==> config.mk <==
export PLATFORM = asap7
export DESIGN_NAME = mem_arbiter
export DESIGN_NICKNAME = d
export VERILOG_FILES = /design/src/rtl/mem_arbiter_pkg.sv /design/src/rtl/mem_arbiter_rr_arb2.sv /design/src/rtl/mem_arbiter.sv
export SDC_FILE = /design/constraint.sdc
export NUM_CORES = 1
export LEC_CHECK = 0
export ABC_AREA = 1
export BUFFER_PORTS_ARGS = -buffer_cell BUFx4_ASAP7_75t_R
export CORE_UTILIZATION = 25
export CORNER = WC
export DETAILED_ROUTE_END_ITERATION = 10
export PLACE_DENSITY = 0.43
export SLEW_MARGIN = 20
export SYNTH_ARGS = -nofsm -noshare
export SYNTH_HDL_FRONTEND = slang
export SYNTH_SLANG_ARGS = --single-unit
==> constraint.sdc <==
# times in ps, capacitances in fF
create_clock -name clk -period 644 [get_ports clk]
set_input_delay 161 -clock clk [delete_from_list [all_inputs] [get_ports clk]]
set_output_delay 161 -clock clk [all_outputs]
set_load 2 [all_outputs]
==> src/rtl/mem_arbiter_pkg.sv <==
// Shared encodings for the fetch/data memory arbiter.
package mem_arbiter_pkg;

    localparam logic [1:0] ST_IDLE = 2'd0;
    localparam logic [1:0] ST_BUSY = 2'd1;
    localparam logic [1:0] ST_RESP = 2'd2;

    localparam logic GRANT_I = 1'b0;
    localparam logic GRANT_D = 1'b1;

    localparam logic [31:0] ABORT_DATA_DEFAULT = 32'hffffffff;

    typedef struct packed {
        logic        rw;
        logic [31:0] addr;
        logic [31:0] wdata;
    } mreq_t;

endpackage

==> src/rtl/mem_arbiter_rr_arb2.sv <==
// Two-input round-robin picker: pick is combinational from requests and last grant.
// Latency: 0 cycles for pick; last_grant moves on the edge after an upd strobe.
// Backpressure: none; the caller decides when a grant is consumed via upd.
module rr_arb2
    import mem_arbiter_pkg::*;
(
    input  logic clk,
    input  logic reset,
    input  logic req0,
    input  logic req1,
    input  logic upd,
    input  logic upd_grant,
    output logic pick
);

    logic last_q;
    logic last_d;

    always_comb begin
        last_d = last_q;
        if (upd) begin
            last_d = upd_grant;
        end
    end

    always_ff @(posedge clk) begin
        if (reset) begin
            last_q <= GRANT_I;
        end else begin
            last_q <= last_d;
        end
    end

    // On a tie the port that did not win last time goes next.
    assign pick = (req0 && req1) ? ~last_q : (req1 ? GRANT_D : GRANT_I);

endmodule

==> src/rtl/mem_arbiter.sv <==
// Shares one single-ported memory bus between instruction fetch and data ports.
// Latency: request sampled in IDLE -> m_req next cycle; port ack one cycle after m_ack.
// Backpressure: req/ack handshakes; a watchdog aborts with ABORT_DATA after TIMEOUT busy cycles.
module mem_arbiter
    import mem_arbiter_pkg::*;
#(
    parameter int unsigned  TIMEOUT    = 255,
    parameter logic [31:0]  ABORT_DATA = ABORT_DATA_DEFAULT
) (
    input  logic        clk,
    input  logic        reset,
    input  logic        i_req,
    input  logic [31:0] i_addr,
    output logic        i_ack,
    output logic [31:0] i_rdata,
    input  logic        d_req,
    input  logic        d_rw,
    input  logic [31:0] d_addr,
    input  logic [31:0] d_wdata,
    output logic        d_ack,
    output logic [31:0] d_rdata,
    output logic        m_req,
    output logic        m_rw,
    output logic [31:0] m_addr,
    output logic [31:0] m_wdata,
    input  logic [31:0] m_rdata,
    input  logic        m_ack,
    output logic        err
);

    localparam logic [15:0] TO_LIM = 16'(TIMEOUT);

    logic [1:0]  state_q,   state_d;
    logic        grant_q,   grant_d;
    mreq_t       mreq_q,    mreq_d;
    logic        m_req_q,   m_req_d;
    logic [15:0] cnt_q,     cnt_d;
    logic        i_ack_q,   i_ack_d;
    logic        d_ack_q,   d_ack_d;
    logic [31:0] i_rdata_q, i_rdata_d;
    logic [31:0] d_rdata_q, d_rdata_d;
    logic        err_q,     err_d;
    logic        upd;
    logic        pick;

    rr_arb2 u_rr (
        .clk       (clk),
        .reset     (reset),
        .req0      (i_req),
        .req1      (d_req),
        .upd       (upd),
        .upd_grant (grant_q),
        .pick      (pick)
    );

    always_comb begin
        state_d   = state_q;
        grant_d   = grant_q;
        mreq_d    = mreq_q;
        m_req_d   = m_req_q;
        cnt_d     = cnt_q;
        i_ack_d   = 1'b0;
        d_ack_d   = 1'b0;
        i_rdata_d = i_rdata_q;
        d_rdata_d = d_rdata_q;
        err_d     = err_q;
        upd       = 1'b0;
        case (state_q)
            ST_IDLE: begin
                if (i_req || d_req) begin
                    grant_d = pick;
                    if (pick == GRANT_D) begin
                        mreq_d = '{rw: d_rw, addr: d_addr, wdata: d_wdata};
                    end else begin
                        mreq_d = '{rw: 1'b0, addr: i_addr, wdata: 32'h0};
                    end
                    m_req_d = 1'b1;
                    cnt_d   = 16'd0;
                    state_d = ST_BUSY;
                end
            end
            ST_BUSY: begin
                cnt_d = cnt_q + 16'd1;
                // m_ack is checked first so a tie with the watchdog completes normally.
                if (m_ack) begin
                    m_req_d = 1'b0;
                    upd     = 1'b1;
                    state_d = ST_RESP;
                    if (grant_q == GRANT_I) begin
                        i_ack_d   = 1'b1;
                        i_rdata_d = m_rdata;
                    end else begin
                        d_ack_d = 1'b1;
                        if (!mreq_q.rw) begin
                            d_rdata_d = m_rdata;
                        end
                    end
                end else if (cnt_d == TO_LIM) begin
                    m_req_d = 1'b0;
                    upd     = 1'b1;
                    err_d   = 1'b1;
                    state_d = ST_RESP;
                    if (grant_q == GRANT_I) begin
                        i_ack_d   = 1'b1;
                        i_rdata_d = ABORT_DATA;
                    end else begin
                        d_ack_d   = 1'b1;
                        d_rdata_d = ABORT_DATA;
                    end
                end
            end
            ST_RESP: begin
                cnt_d   = 16'd0;
                state_d = ST_IDLE;
            end
            default: begin
                m_req_d = 1'b0;
                state_d = ST_IDLE;
            end
        endcase
    end

    always_ff @(posedge clk) begin
        if (reset) begin
            state_q   <= ST_IDLE;
            grant_q   <= GRANT_I;
            mreq_q    <= '0;
            m_req_q   <= 1'b0;
            cnt_q     <= 16'd0;
            i_ack_q   <= 1'b0;
            d_ack_q   <= 1'b0;
            i_rdata_q <= 32'h0;
            d_rdata_q <= 32'h0;
            err_q     <= 1'b0;
        end else begin
            state_q   <= state_d;
            grant_q   <= grant_d;
            mreq_q    <= mreq_d;
            m_req_q   <= m_req_d;
            cnt_q     <= cnt_d;
            i_ack_q   <= i_ack_d;
            d_ack_q   <= d_ack_d;
            i_rdata_q <= i_rdata_d;
            d_rdata_q <= d_rdata_d;
            err_q     <= err_d;
        end
    end

    assign m_req   = m_req_q;
    assign m_rw    = mreq_q.rw;
    assign m_addr  = mreq_q.addr;
    assign m_wdata = mreq_q.wdata;
    assign i_ack   = i_ack_q;
    assign d_ack   = d_ack_q;
    assign i_rdata = i_rdata_q;
    assign d_rdata = d_rdata_q;
    assign err     = err_q;

endmodule

==> asap7_excerpts/config.mk <==
# Some lines of asap7/config.mk
# A value set with ?= is a default, which the design's own settings replace.
export DONT_USE_CELLS          = *x1p*_ASAP7* *xp*_ASAP7*
export DONT_USE_CELLS          += SDF* ICG*
export IO_PLACER_H             ?= M4
export IO_PLACER_V             ?= M5
export PLACE_DENSITY ?= 0.60
export MIN_ROUTING_LAYER       ?= M2
export MIN_CLK_ROUTING_LAYER   ?= M4
export MAX_ROUTING_LAYER       ?= M7
==> asap7_excerpts/tech.lef <==
# Some lines of asap7/lef/asap7_tech_1x_201209.lef
LAYER M1
  TYPE ROUTING ;
  DIRECTION VERTICAL ;
  PITCH 0.036 ;
  WIDTH 0.018 ;
END M1
LAYER M2
  TYPE ROUTING ;
  DIRECTION HORIZONTAL ;
  WIDTH 0.018 ;
  PITCH 0.045 0.036 ;
END M2
LAYER M3
  TYPE ROUTING ;
  DIRECTION VERTICAL ;
  PITCH 0.036 ;
  WIDTH 0.018 ;
END M3
LAYER M4
  TYPE ROUTING ;
  DIRECTION HORIZONTAL ;
  PITCH 0.048 ;
  WIDTH 0.024 ;
END M4
LAYER M5
  TYPE ROUTING ;
  DIRECTION VERTICAL ;
  PITCH 0.048 ;
  WIDTH 0.024 ;
END M5
LAYER M6
  TYPE ROUTING ;
  DIRECTION HORIZONTAL ;
  PITCH 0.064 ;
  WIDTH 0.032 ;
END M6
LAYER M7
  TYPE ROUTING ;
  DIRECTION VERTICAL ;
  PITCH 0.064 ;
  WIDTH 0.032 ;
  TYPE ROUTING ;
  DIRECTION VERTICAL ;
END M7
# Some lines of asap7/lef/asap7sc7p5t_28_R_1x_220121a.lef
SITE asap7sc7p5t
  CLASS CORE ;
  SIZE 0.054 BY 0.270 ;
END asap7sc7p5t
==> asap7_excerpts/setRC.tcl <==
# Some lines of asap7/setRC.tcl
# Resistance in kohm and capacitance in fF, per um of wire. Final timing uses extracted values instead.
set_layer_rc -layer M2 -resistance 4.62311E-02 -capacitance 1.84542E-01
set_layer_rc -layer M3 -resistance 3.63251E-02 -capacitance 1.53955E-01
set_layer_rc -layer M4 -resistance 2.03083E-02 -capacitance 1.89434E-01
set_layer_rc -layer M5 -resistance 1.93005E-02 -capacitance 1.71593E-01
set_layer_rc -layer M6 -resistance 1.18619E-02 -capacitance 1.76146E-01
set_layer_rc -layer M7 -resistance 1.25311E-02 -capacitance 1.47030E-01
set_wire_rc -signal -resistance 3.23151E-02 -capacitance 1.73323E-01
set_wire_rc -clock -resistance 5.13971E-02 -capacitance 1.44549E-01
==> asap7_excerpts/cells.lib <==
/* Parts of the Liberty data used for synthesis and timing (excerpt, values as in the source). It
   holds, for a selection of cell families, the type with the most total area after synthesis. Some
   cells of the worst setup path after layout are included. Delay tables are given for some arcs of
   that path, cut to the rows and columns near its slews and loads. Further tables are examples,
   with their first few index points only. Units and nominal conditions, the same in each file, are
   given once. Other cells, attributes and tables are omitted. */
/* asap7/lib/NLDM/asap7sc7p5t_AO_RVT_SS_nldm_211120.lib.gz */
library (asap7sc7p5t_AO_RVT_SS_nldm_211120) {
  delay_model : table_lookup;
  capacitive_load_unit (1,ff);
  leakage_power_unit : "1pW";
  time_unit : "1ps";
  voltage_unit : "1V";
  nom_temperature : 100;
  nom_voltage : 0.63;
  operating_conditions (PVT_0P63V_100C) {
    process : 1;
    temperature : 100;
    voltage : 0.63;
  }
  lu_table_template (delay_template_7x7_x1) {
    variable_1 : input_net_transition;
    variable_2 : total_output_net_capacitance;
  }
  cell (AO21x1_ASAP7_75t_R) {
    area : 0.08748;
    leakage_power () {
      value : 1595.57;
    }
    pin (Y) {
      direction : output;
      function : "(A1 * A2) + (B)";
    }
    pin (A1) {
      direction : input;
      capacitance : 0.514506;
    }
    pin (A2) {
      direction : input;
      capacitance : 0.528252;
    }
    pin (B) {
      direction : input;
      capacitance : 0.529141;
    }
  }
  cell (AOI21x1_ASAP7_75t_R) {
    area : 0.11664;
    pin (Y) {
      direction : output;
      function : "(!A1 * !B) + (!A2 * !B)";
      timing () {
        related_pin : "A1";
        timing_sense : negative_unate;
        timing_type : combinational;
        cell_rise (delay_template_7x7_x1) {
          index_1 ("40, 80");
          index_2 ("0.36, 0.72, 1.44");
          values ( \
            "18.338, 21.5428, 27.2015", \
            "22.2582, 26.2221, 33.3225" \
          );
        }
      }
    }
    pin (A1) {
      direction : input;
      capacitance : 1.02945;
    }
    pin (A2) {
      direction : input;
      capacitance : 0.885352;
    }
    pin (B) {
      direction : input;
      capacitance : 1.06635;
    }
  }
}
/* asap7/lib/NLDM/asap7sc7p5t_INVBUF_RVT_SS_nldm_220122.lib.gz */
library (asap7sc7p5t_INVBUF_RVT_SS_nldm_211120) {
  lu_table_template (delay_template_7x7_x1) {
    variable_1 : input_net_transition;
    variable_2 : total_output_net_capacitance;
  }
  cell (BUFx3_ASAP7_75t_R) {
    area : 0.08748;
    pin (Y) {
      direction : output;
      function : "A";
      timing () {
        related_pin : "A";
        timing_sense : positive_unate;
        timing_type : combinational;
        cell_rise (delay_template_7x7_x1) {
          index_1 ("10, 20, 40");
          index_2 ("23.04, 46.08, 92.16");
          values ( \
            "71.3093, 120.657, 219.173", \
            "75.0318, 124.384, 222.905", \
            "81.7746, 131.14, 229.669" \
          );
        }
      }
    }
    pin (A) {
      direction : input;
      capacitance : 0.587707;
    }
  }
  cell (INVx1_ASAP7_75t_R) {
    area : 0.04374;
    leakage_power () {
      value : 707.158;
    }
    pin (Y) {
      direction : output;
      function : "!A";
    }
    pin (A) {
      direction : input;
      capacitance : 0.578766;
    }
  }
}
/* asap7/lib/NLDM/asap7sc7p5t_OA_RVT_SS_nldm_211120.lib.gz */
library (asap7sc7p5t_OA_RVT_SS_nldm_211120) {
  lu_table_template (delay_template_7x7_x1) {
    variable_1 : input_net_transition;
    variable_2 : total_output_net_capacitance;
  }
  cell (OAI21x1_ASAP7_75t_R) {
    area : 0.11664;
    leakage_power () {
      value : 1909.21;
    }
    pin (Y) {
      direction : output;
      function : "(!A1 * !A2) + (!B)";
      timing () {
        related_pin : "A1";
        timing_sense : negative_unate;
        timing_type : combinational;
        cell_fall (delay_template_7x7_x1) {
          index_1 ("20, 40");
          index_2 ("1.44, 2.88, 5.76, 11.52");
          values ( \
            "17.9204, 24.3574, 37.0268, 62.2047", \
            "22.0894, 29.4123, 42.3568, 67.5714" \
          );
        }
      }
    }
    pin (A1) {
      direction : input;
      capacitance : 1.02824;
    }
    pin (A2) {
      direction : input;
      capacitance : 0.874367;
    }
    pin (B) {
      direction : input;
      capacitance : 1.16756;
    }
  }
}
/* asap7/lib/NLDM/asap7sc7p5t_SEQ_RVT_SS_nldm_220123.lib */
library (asap7sc7p5t_SEQ_RVT_SS_nldm_220123) {
  lu_table_template (delay_template_7x7) {
    variable_1 : input_net_transition;
    variable_2 : total_output_net_capacitance;
  }
  power_lut_template (passive_power_template_7x1) {
    variable_1 : input_transition_time;
  }
  cell (DFFHQNx1_ASAP7_75t_R) {
    area : 0.2916;
    leakage_power () {
      value : 3148.24;
    }
    pin (QN) {
      direction : output;
      function : "IQN";
      timing () {
        related_pin : "CLK";
        timing_sense : non_unate;
        timing_type : rising_edge;
        cell_rise (delay_template_7x7) {
          index_1 ("10, 20");
          index_2 ("1.44, 2.88, 5.76");
          values ( \
            "78.3365, 90.8545, 111.962", \
            "82.0118, 94.5251, 115.641" \
          );
        }
      }
    }
    pin (CLK) {
      direction : input;
      capacitance : 0.446638;
      internal_power () {
        when : "(!D * !QN)";
        fall_power (passive_power_template_7x1) {
          index_1 ("5, 10, 20");
          values ( \
            "0.451302, 0.449199, 0.445102" \
          );
        }
      }
    }
    pin (D) {
      direction : input;
      capacitance : 0.524726;
    }
    ff (IQN,IQNN) {
      clocked_on : "CLK";
      next_state : "!D";
    }
  }
}
/* asap7/lib/NLDM/asap7sc7p5t_SIMPLE_RVT_SS_nldm_211120.lib.gz */
library (asap7sc7p5t_SIMPLE_RVT_SS_nldm_211120) {
  lu_table_template (delay_template_7x7_x1) {
    variable_1 : input_net_transition;
    variable_2 : total_output_net_capacitance;
  }
  power_lut_template (power_template_7x7_x1) {
    variable_1 : input_transition_time;
    variable_2 : total_output_net_capacitance;
  }
  cell (NAND2x2_ASAP7_75t_R) {
    area : 0.1458;
    pin (Y) {
      direction : output;
      function : "(!A) + (!B)";
      timing () {
        related_pin : "B";
        timing_sense : negative_unate;
        timing_type : combinational;
        cell_rise (delay_template_7x7_x1) {
          index_1 ("40, 80");
          index_2 ("1.44, 2.88, 5.76");
          values ( \
            "23.2688, 29.5775, 39.4848", \
            "31.0298, 39.5017, 52.8463" \
          );
        }
      }
    }
    pin (A) {
      direction : input;
      capacitance : 1.79122;
    }
    pin (B) {
      direction : input;
      capacitance : 1.91095;
    }
  }
  cell (NAND3x1_ASAP7_75t_R) {
    area : 0.16038;
    leakage_power () {
      value : 1108.92;
    }
    pin (Y) {
      direction : output;
      function : "(!A) + (!B) + (!C)";
      internal_power () {
        related_pin : "C";
        rise_power (power_template_7x7_x1) {
          index_1 ("5, 10");
          index_2 ("0.72, 1.44");
          values ( \
            "0.386201, 0.386565", \
            "0.382732, 0.383036" \
          );
        }
      }
    }
    pin (A) {
      direction : input;
      capacitance : 1.2053;
    }
    pin (B) {
      direction : input;
      capacitance : 1.17111;
    }
    pin (C) {
      direction : input;
      capacitance : 1.11928;
    }
  }
  cell (NOR2x1_ASAP7_75t_R) {
    area : 0.08748;
    pin (Y) {
      direction : output;
      function : "(!A * !B)";
      timing () {
        related_pin : "B";
        timing_sense : negative_unate;
        timing_type : combinational;
        cell_fall (delay_template_7x7_x1) {
          index_1 ("20, 40");
          index_2 ("0.72, 1.44");
          values ( \
            "15.4593, 19.281", \
            "20.5977, 25.8017" \
          );
        }
      }
    }
    pin (A) {
      direction : input;
      capacitance : 0.940205;
    }
    pin (B) {
      direction : input;
      capacitance : 0.955654;
    }
  }
}
Use of the excerpt's cells after synthesis --
Instances and area:
- DFFHQNx1 | count 153, area 44.615 um2
- NAND3x1 | count 68, area 10.906 um2
- OAI21x1 | count 70, area 8.165 um2
- INVx1 | count 159, area 6.955 um2
- AO21x1 | count 71, area 6.211 um2
- AOI21x1 | count 43, area 5.016 um2
- NOR2x1 | count 26, area 2.274 um2
- BUFx3 | count 11, area 0.962 um2
- NAND2x2 | count 2, area 0.292 um2
- types not in the excerpt (22) | count 302, area 29.568 um2
- all cells | count 905, area 114.963 um2

Worst setup path after layout, arc by arc --
With extracted wires. A load is pins plus wire; the timer also models wire resistance, so a delay can differ from the table's value at that load.
Start of the path: kind register to register, clock arrival at the launching flip-flop 116.0 ps
Arcs:
- DFFHQNx1 | arc CLK -> QN, transitions rise -> rise, wire delay to the input 0.0 ps, input slew 18.7 ps, fanout 4, output load 4.48 fF, arc delay 105.7 ps, output arrival 221.7 ps
- NOR2x2 | arc B -> Y, transitions rise -> fall, wire delay to the input 0.2 ps, input slew 82.7 ps, fanout 4, output load 4.91 fF, arc delay 43.6 ps, output arrival 265.5 ps
- NAND2x2 | arc B -> Y, transitions fall -> rise, wire delay to the input 0.5 ps, input slew 46.8 ps, fanout 3, output load 3.85 fF, arc delay 34.7 ps, output arrival 300.7 ps
- NOR2x2 | arc A -> Y, transitions rise -> fall, wire delay to the input 0.4 ps, input slew 46.0 ps, fanout 9, output load 9.84 fF, arc delay 47.3 ps, output arrival 348.4 ps
- AND2x2 | arc B -> Y, transitions fall -> fall, wire delay to the input 1.5 ps, input slew 63.4 ps, fanout 2, output load 2.21 fF, arc delay 50.0 ps, output arrival 399.9 ps
- NOR2x1 | arc A -> Y, transitions fall -> rise, wire delay to the input 0.1 ps, input slew 20.7 ps, fanout 2, output load 1.50 fF, arc delay 23.7 ps, output arrival 423.7 ps
- NOR2x1 | arc B -> Y, transitions rise -> fall, wire delay to the input 0.1 ps, input slew 34.7 ps, fanout 1, output load 1.12 fF, arc delay 21.9 ps, output arrival 445.6 ps
- NAND3x1 | arc C -> Y, transitions fall -> rise, wire delay to the input 0.1 ps, input slew 26.8 ps, fanout 1, output load 1.10 fF, arc delay 30.9 ps, output arrival 476.6 ps
- OAI21x1 | arc A1 -> Y, transitions rise -> fall, wire delay to the input 0.1 ps, input slew 35.8 ps, fanout 4, output load 4.24 fF, arc delay 34.2 ps, output arrival 510.9 ps
- NAND2x2 | arc B -> Y, transitions fall -> rise, wire delay to the input 0.5 ps, input slew 52.9 ps, fanout 3, output load 2.16 fF, arc delay 29.2 ps, output arrival 540.6 ps
- BUFx3 | arc A -> Y, transitions rise -> rise, wire delay to the input 0.1 ps, input slew 33.1 ps, fanout 23, output load 24.52 fF, arc delay 79.6 ps, output arrival 620.3 ps
- OAI21x1 | arc A2 -> Y, transitions rise -> fall, wire delay to the input 7.7 ps, input slew 131.9 ps, fanout 1, output load 1.10 fF, arc delay 32.8 ps, output arrival 660.9 ps
- AOI21x1 | arc A1 -> Y, transitions fall -> rise, wire delay to the input 0.1 ps, input slew 45.3 ps, fanout 1, output load 0.56 fF, arc delay 20.7 ps, output arrival 681.6 ps
End of the path: arrival time 681.6 ps, data required time 727.9 ps, path slack 46.2 ps

==> results.yml <==
run_status:
  outcome: "finished clean"
clocking:
  clock_sinks: 153
  clock_latency_ps: 116
  postCtsHoldBufs: 0
  cts_root_buf: "BUFx8"
  cts_tree: "built"
  cts-resized-gates: 0
  postCtsSetupBuffers: 0
  cts_max_level: 4
  path_clk_slew_ps: 19
  clockBufferDepth: 2
  numCtsBuffers: 17
critical_path:
  cp_top_family: "simple AND/OR/NAND/NOR gates"
  critPathCaptureType: "flop"
  crit_chain: "NOR2x2 > NAND2x2 > NOR2x2 > AND2x2 > NOR2x1 > NOR2x1 > NAND3x1 > OAI21x1 > NAND2x2 > BUFx3 > OAI21x1 > AOI21x1"
  path_class: "flop to flop"
  startpoint_type: "flop"
  critPathRequiredTime_ps: 728
  cp_slowest_cell: "DFFHQNx1"
  worstPathArrival_ps: 682
  path_max_fanout: 23
  critPathBufInv: 1
  max_stage_delay_ps: 106
layout:
  multi_input_area_um2: 55.64
  fillers: 2149
  syn_to_final_growth_pct: 29.60
  drive_above_1_share_pct: 41.22
  final_nets: 1251
  n_antenna_cell: 0
  utilization_pct: 32.67
  ff_latch_area_um2: 44.61
routing:
  dr.pass1.iters: 4
  ant_nets: 0
  wl_m2_um: 1329
  drc: 0
  vias_per_cell: 6.383
  routed_wl_um: 3091
  num_vias: 8208
  wl_per_cell_um: 2.404
  dr_wl_m3_um: 1255
  first_iter_violations: 84
  routed-wl-m4_um: 387
timing:
  finalHoldViolations: 0
  rsz0062_at_grt: "false"
  final.setup_skew_ps: 8.364
  fin_crit_sh_pct: 92.82
  drv_slew: 0
  min_period_ps: 597.8
  final-setup-viol-count: 0
  maxSlewHeadroom_pct: 28.21
  tightest_slew_ps: 229.7
  setup_tns_ps: 0
  fmax_ghz: 1.673
logic_synthesis:
  syn_nets: 1039
  synth-seq-cells: 153
  synth.area.top_cells: "DFFHQNx1, NAND3x1, OAI21x1"
  synthCells: 905
  mappedNetlistArea_um2: 115.0
  yosysUniqueCellTypes: 31
  synth_top_cell_by_area: "DFFHQNx1"
  ys_warn_count: 1
  ys_top_cells_by_count: "INVx1, DFFHQNx1, BUFx2"
  avgSynthCellArea_um2: 0.1270
  synth_flop_cell: "DFFHQNx1"
  yosysTopAreaCellShare_pct: 38.81
  async_reset_ff_share_pct: 0
  ys_seq_area_share_pct: 38.81
  synth.most_common_cell: "INVx1"
power_and_ir_drop:
  p_leak_nw: 2085
  ir_drop_mv: 2.088
  power_density_mw_per_mm2: 4435
floorplanning:
  die_w_um: 23.44
  fp.dieH_um: 23.44
  die_area_um2: 549.6
  core_area_um2: 456.1
  rows: 79
  initial_utilization_pct: 25.20
  io_pins: 267
grt:
  track_usage_pct: 7.009
  grt_max_degree: 85
  grt_pass1_wl_um: 4683
  grt_pass1_vias: 7994
  overflow: 0
placement:
  gp_congestion: 0.5513
  port_buffers: 266
  hpwlAfterDp_um: 2238
job:
  drv_cap: 0
hold_path:
  hold_path.class: "flop to flop"
final timing paths:
path | start | end | slack [ps] | cells past startpoint
hold reg to reg | i_rdata[29] | i_rdata[29] | 76 | 1
setup reg to reg | cnt_q[3] | d_rdata[6] | 46 | 12
hold / removal | i_rdata[29] | i_rdata[29] | 76 | 1
setup / recovery | cnt_q[3] | d_rdata[6] | 46 | 12
layout by cell type (no fill, tap or decap), drive strengths merged:
cell type | synthesis | final
OR2 | 32 | 32
AOI22 | 1 | 1
INV | 160 | 162
NAND2 | 18 | 18
OA211 | 36 | 36
AND3 | 9 | 9
OAI22 | 5 | 5
DFFHQN | 153 | 153
XOR2 | 3 | 3
NOR3 | 3 | 3
AO22 | 33 | 33
OAI21 | 70 | 70
BUF | 99 | 320
NOR2 | 31 | 31
AO32 | 7 | 7
NAND3 | 69 | 69
OA21 | 3 | 3
XNOR2 | 1 | 1
AND2 | 56 | 56
OR4 | 1 | 1
AO21 | 71 | 71
OR3 | 1 | 1
AOI21 | 43 | 43
stage by stage:
stage                     instance area, µm²  hold slack [ps]  instances  total power [mW]  setup WS (ps)
after detailed placement               141.4            76.99       1256            0.3789          50.53
after global placement                 141.4            76.55       1256            0.3792          53.01
after CTS                              149.0            77.39       1286            0.6694          45.06
after global routing                   149.0            78.51       1286            0.6832          11.95
after floorplan                        115.0            74.37        905            0.3361          74.36
final                                  149.0            76.38       1286            0.6608          46.23
per-layer routing:
metal / GRT usage, % / share of wire (%)
M6: 0 / 0
M2: 15.74 / 43
M4: 5.054 / 13
M7: 0 / 0
M5: 2.501 / 3.8
M3: 11.62 / 41
area by class of cell:
| cell class | count | area share [%] |
|---|---|---|
| clock buffer | 28 | 5.000 |
| clock inverter | 2 | 0.1174 |
| inverter | 160 | 4.766 |
| multi-input combinational | 493 | 37.34 |
| sequential | 153 | 29.94 |
| tap | 158 | 3.092 |
| timing repair buffer | 292 | 19.74 |
report_power, final:
group,switching [mW],total (mW),internal [mW]
Clock,0.0973,0.290,0.193
Combinational,0.0604,0.123,0.0609
Sequential,0.00545,0.248,0.242
logic make-up after synthesis:
family	after synthesis	share of synthesized area, %
AND/OR/NAND/NOR	220	21.79
XOR/XNOR	4	0.5707
flip-flops	153	38.81
buffers and inverters	259	12.81
AO/OA/AOI/OAI	269	26.02
state kept, by name, indices dropped and copies added (netlist names), 2 cells and up:
signal   flops
m_wdata     32
i_rdata     32
cnt_q       16
m_addr      32
state_q      2
d_rdata     32
Note: power is estimated with default switching activity, not from simulation.
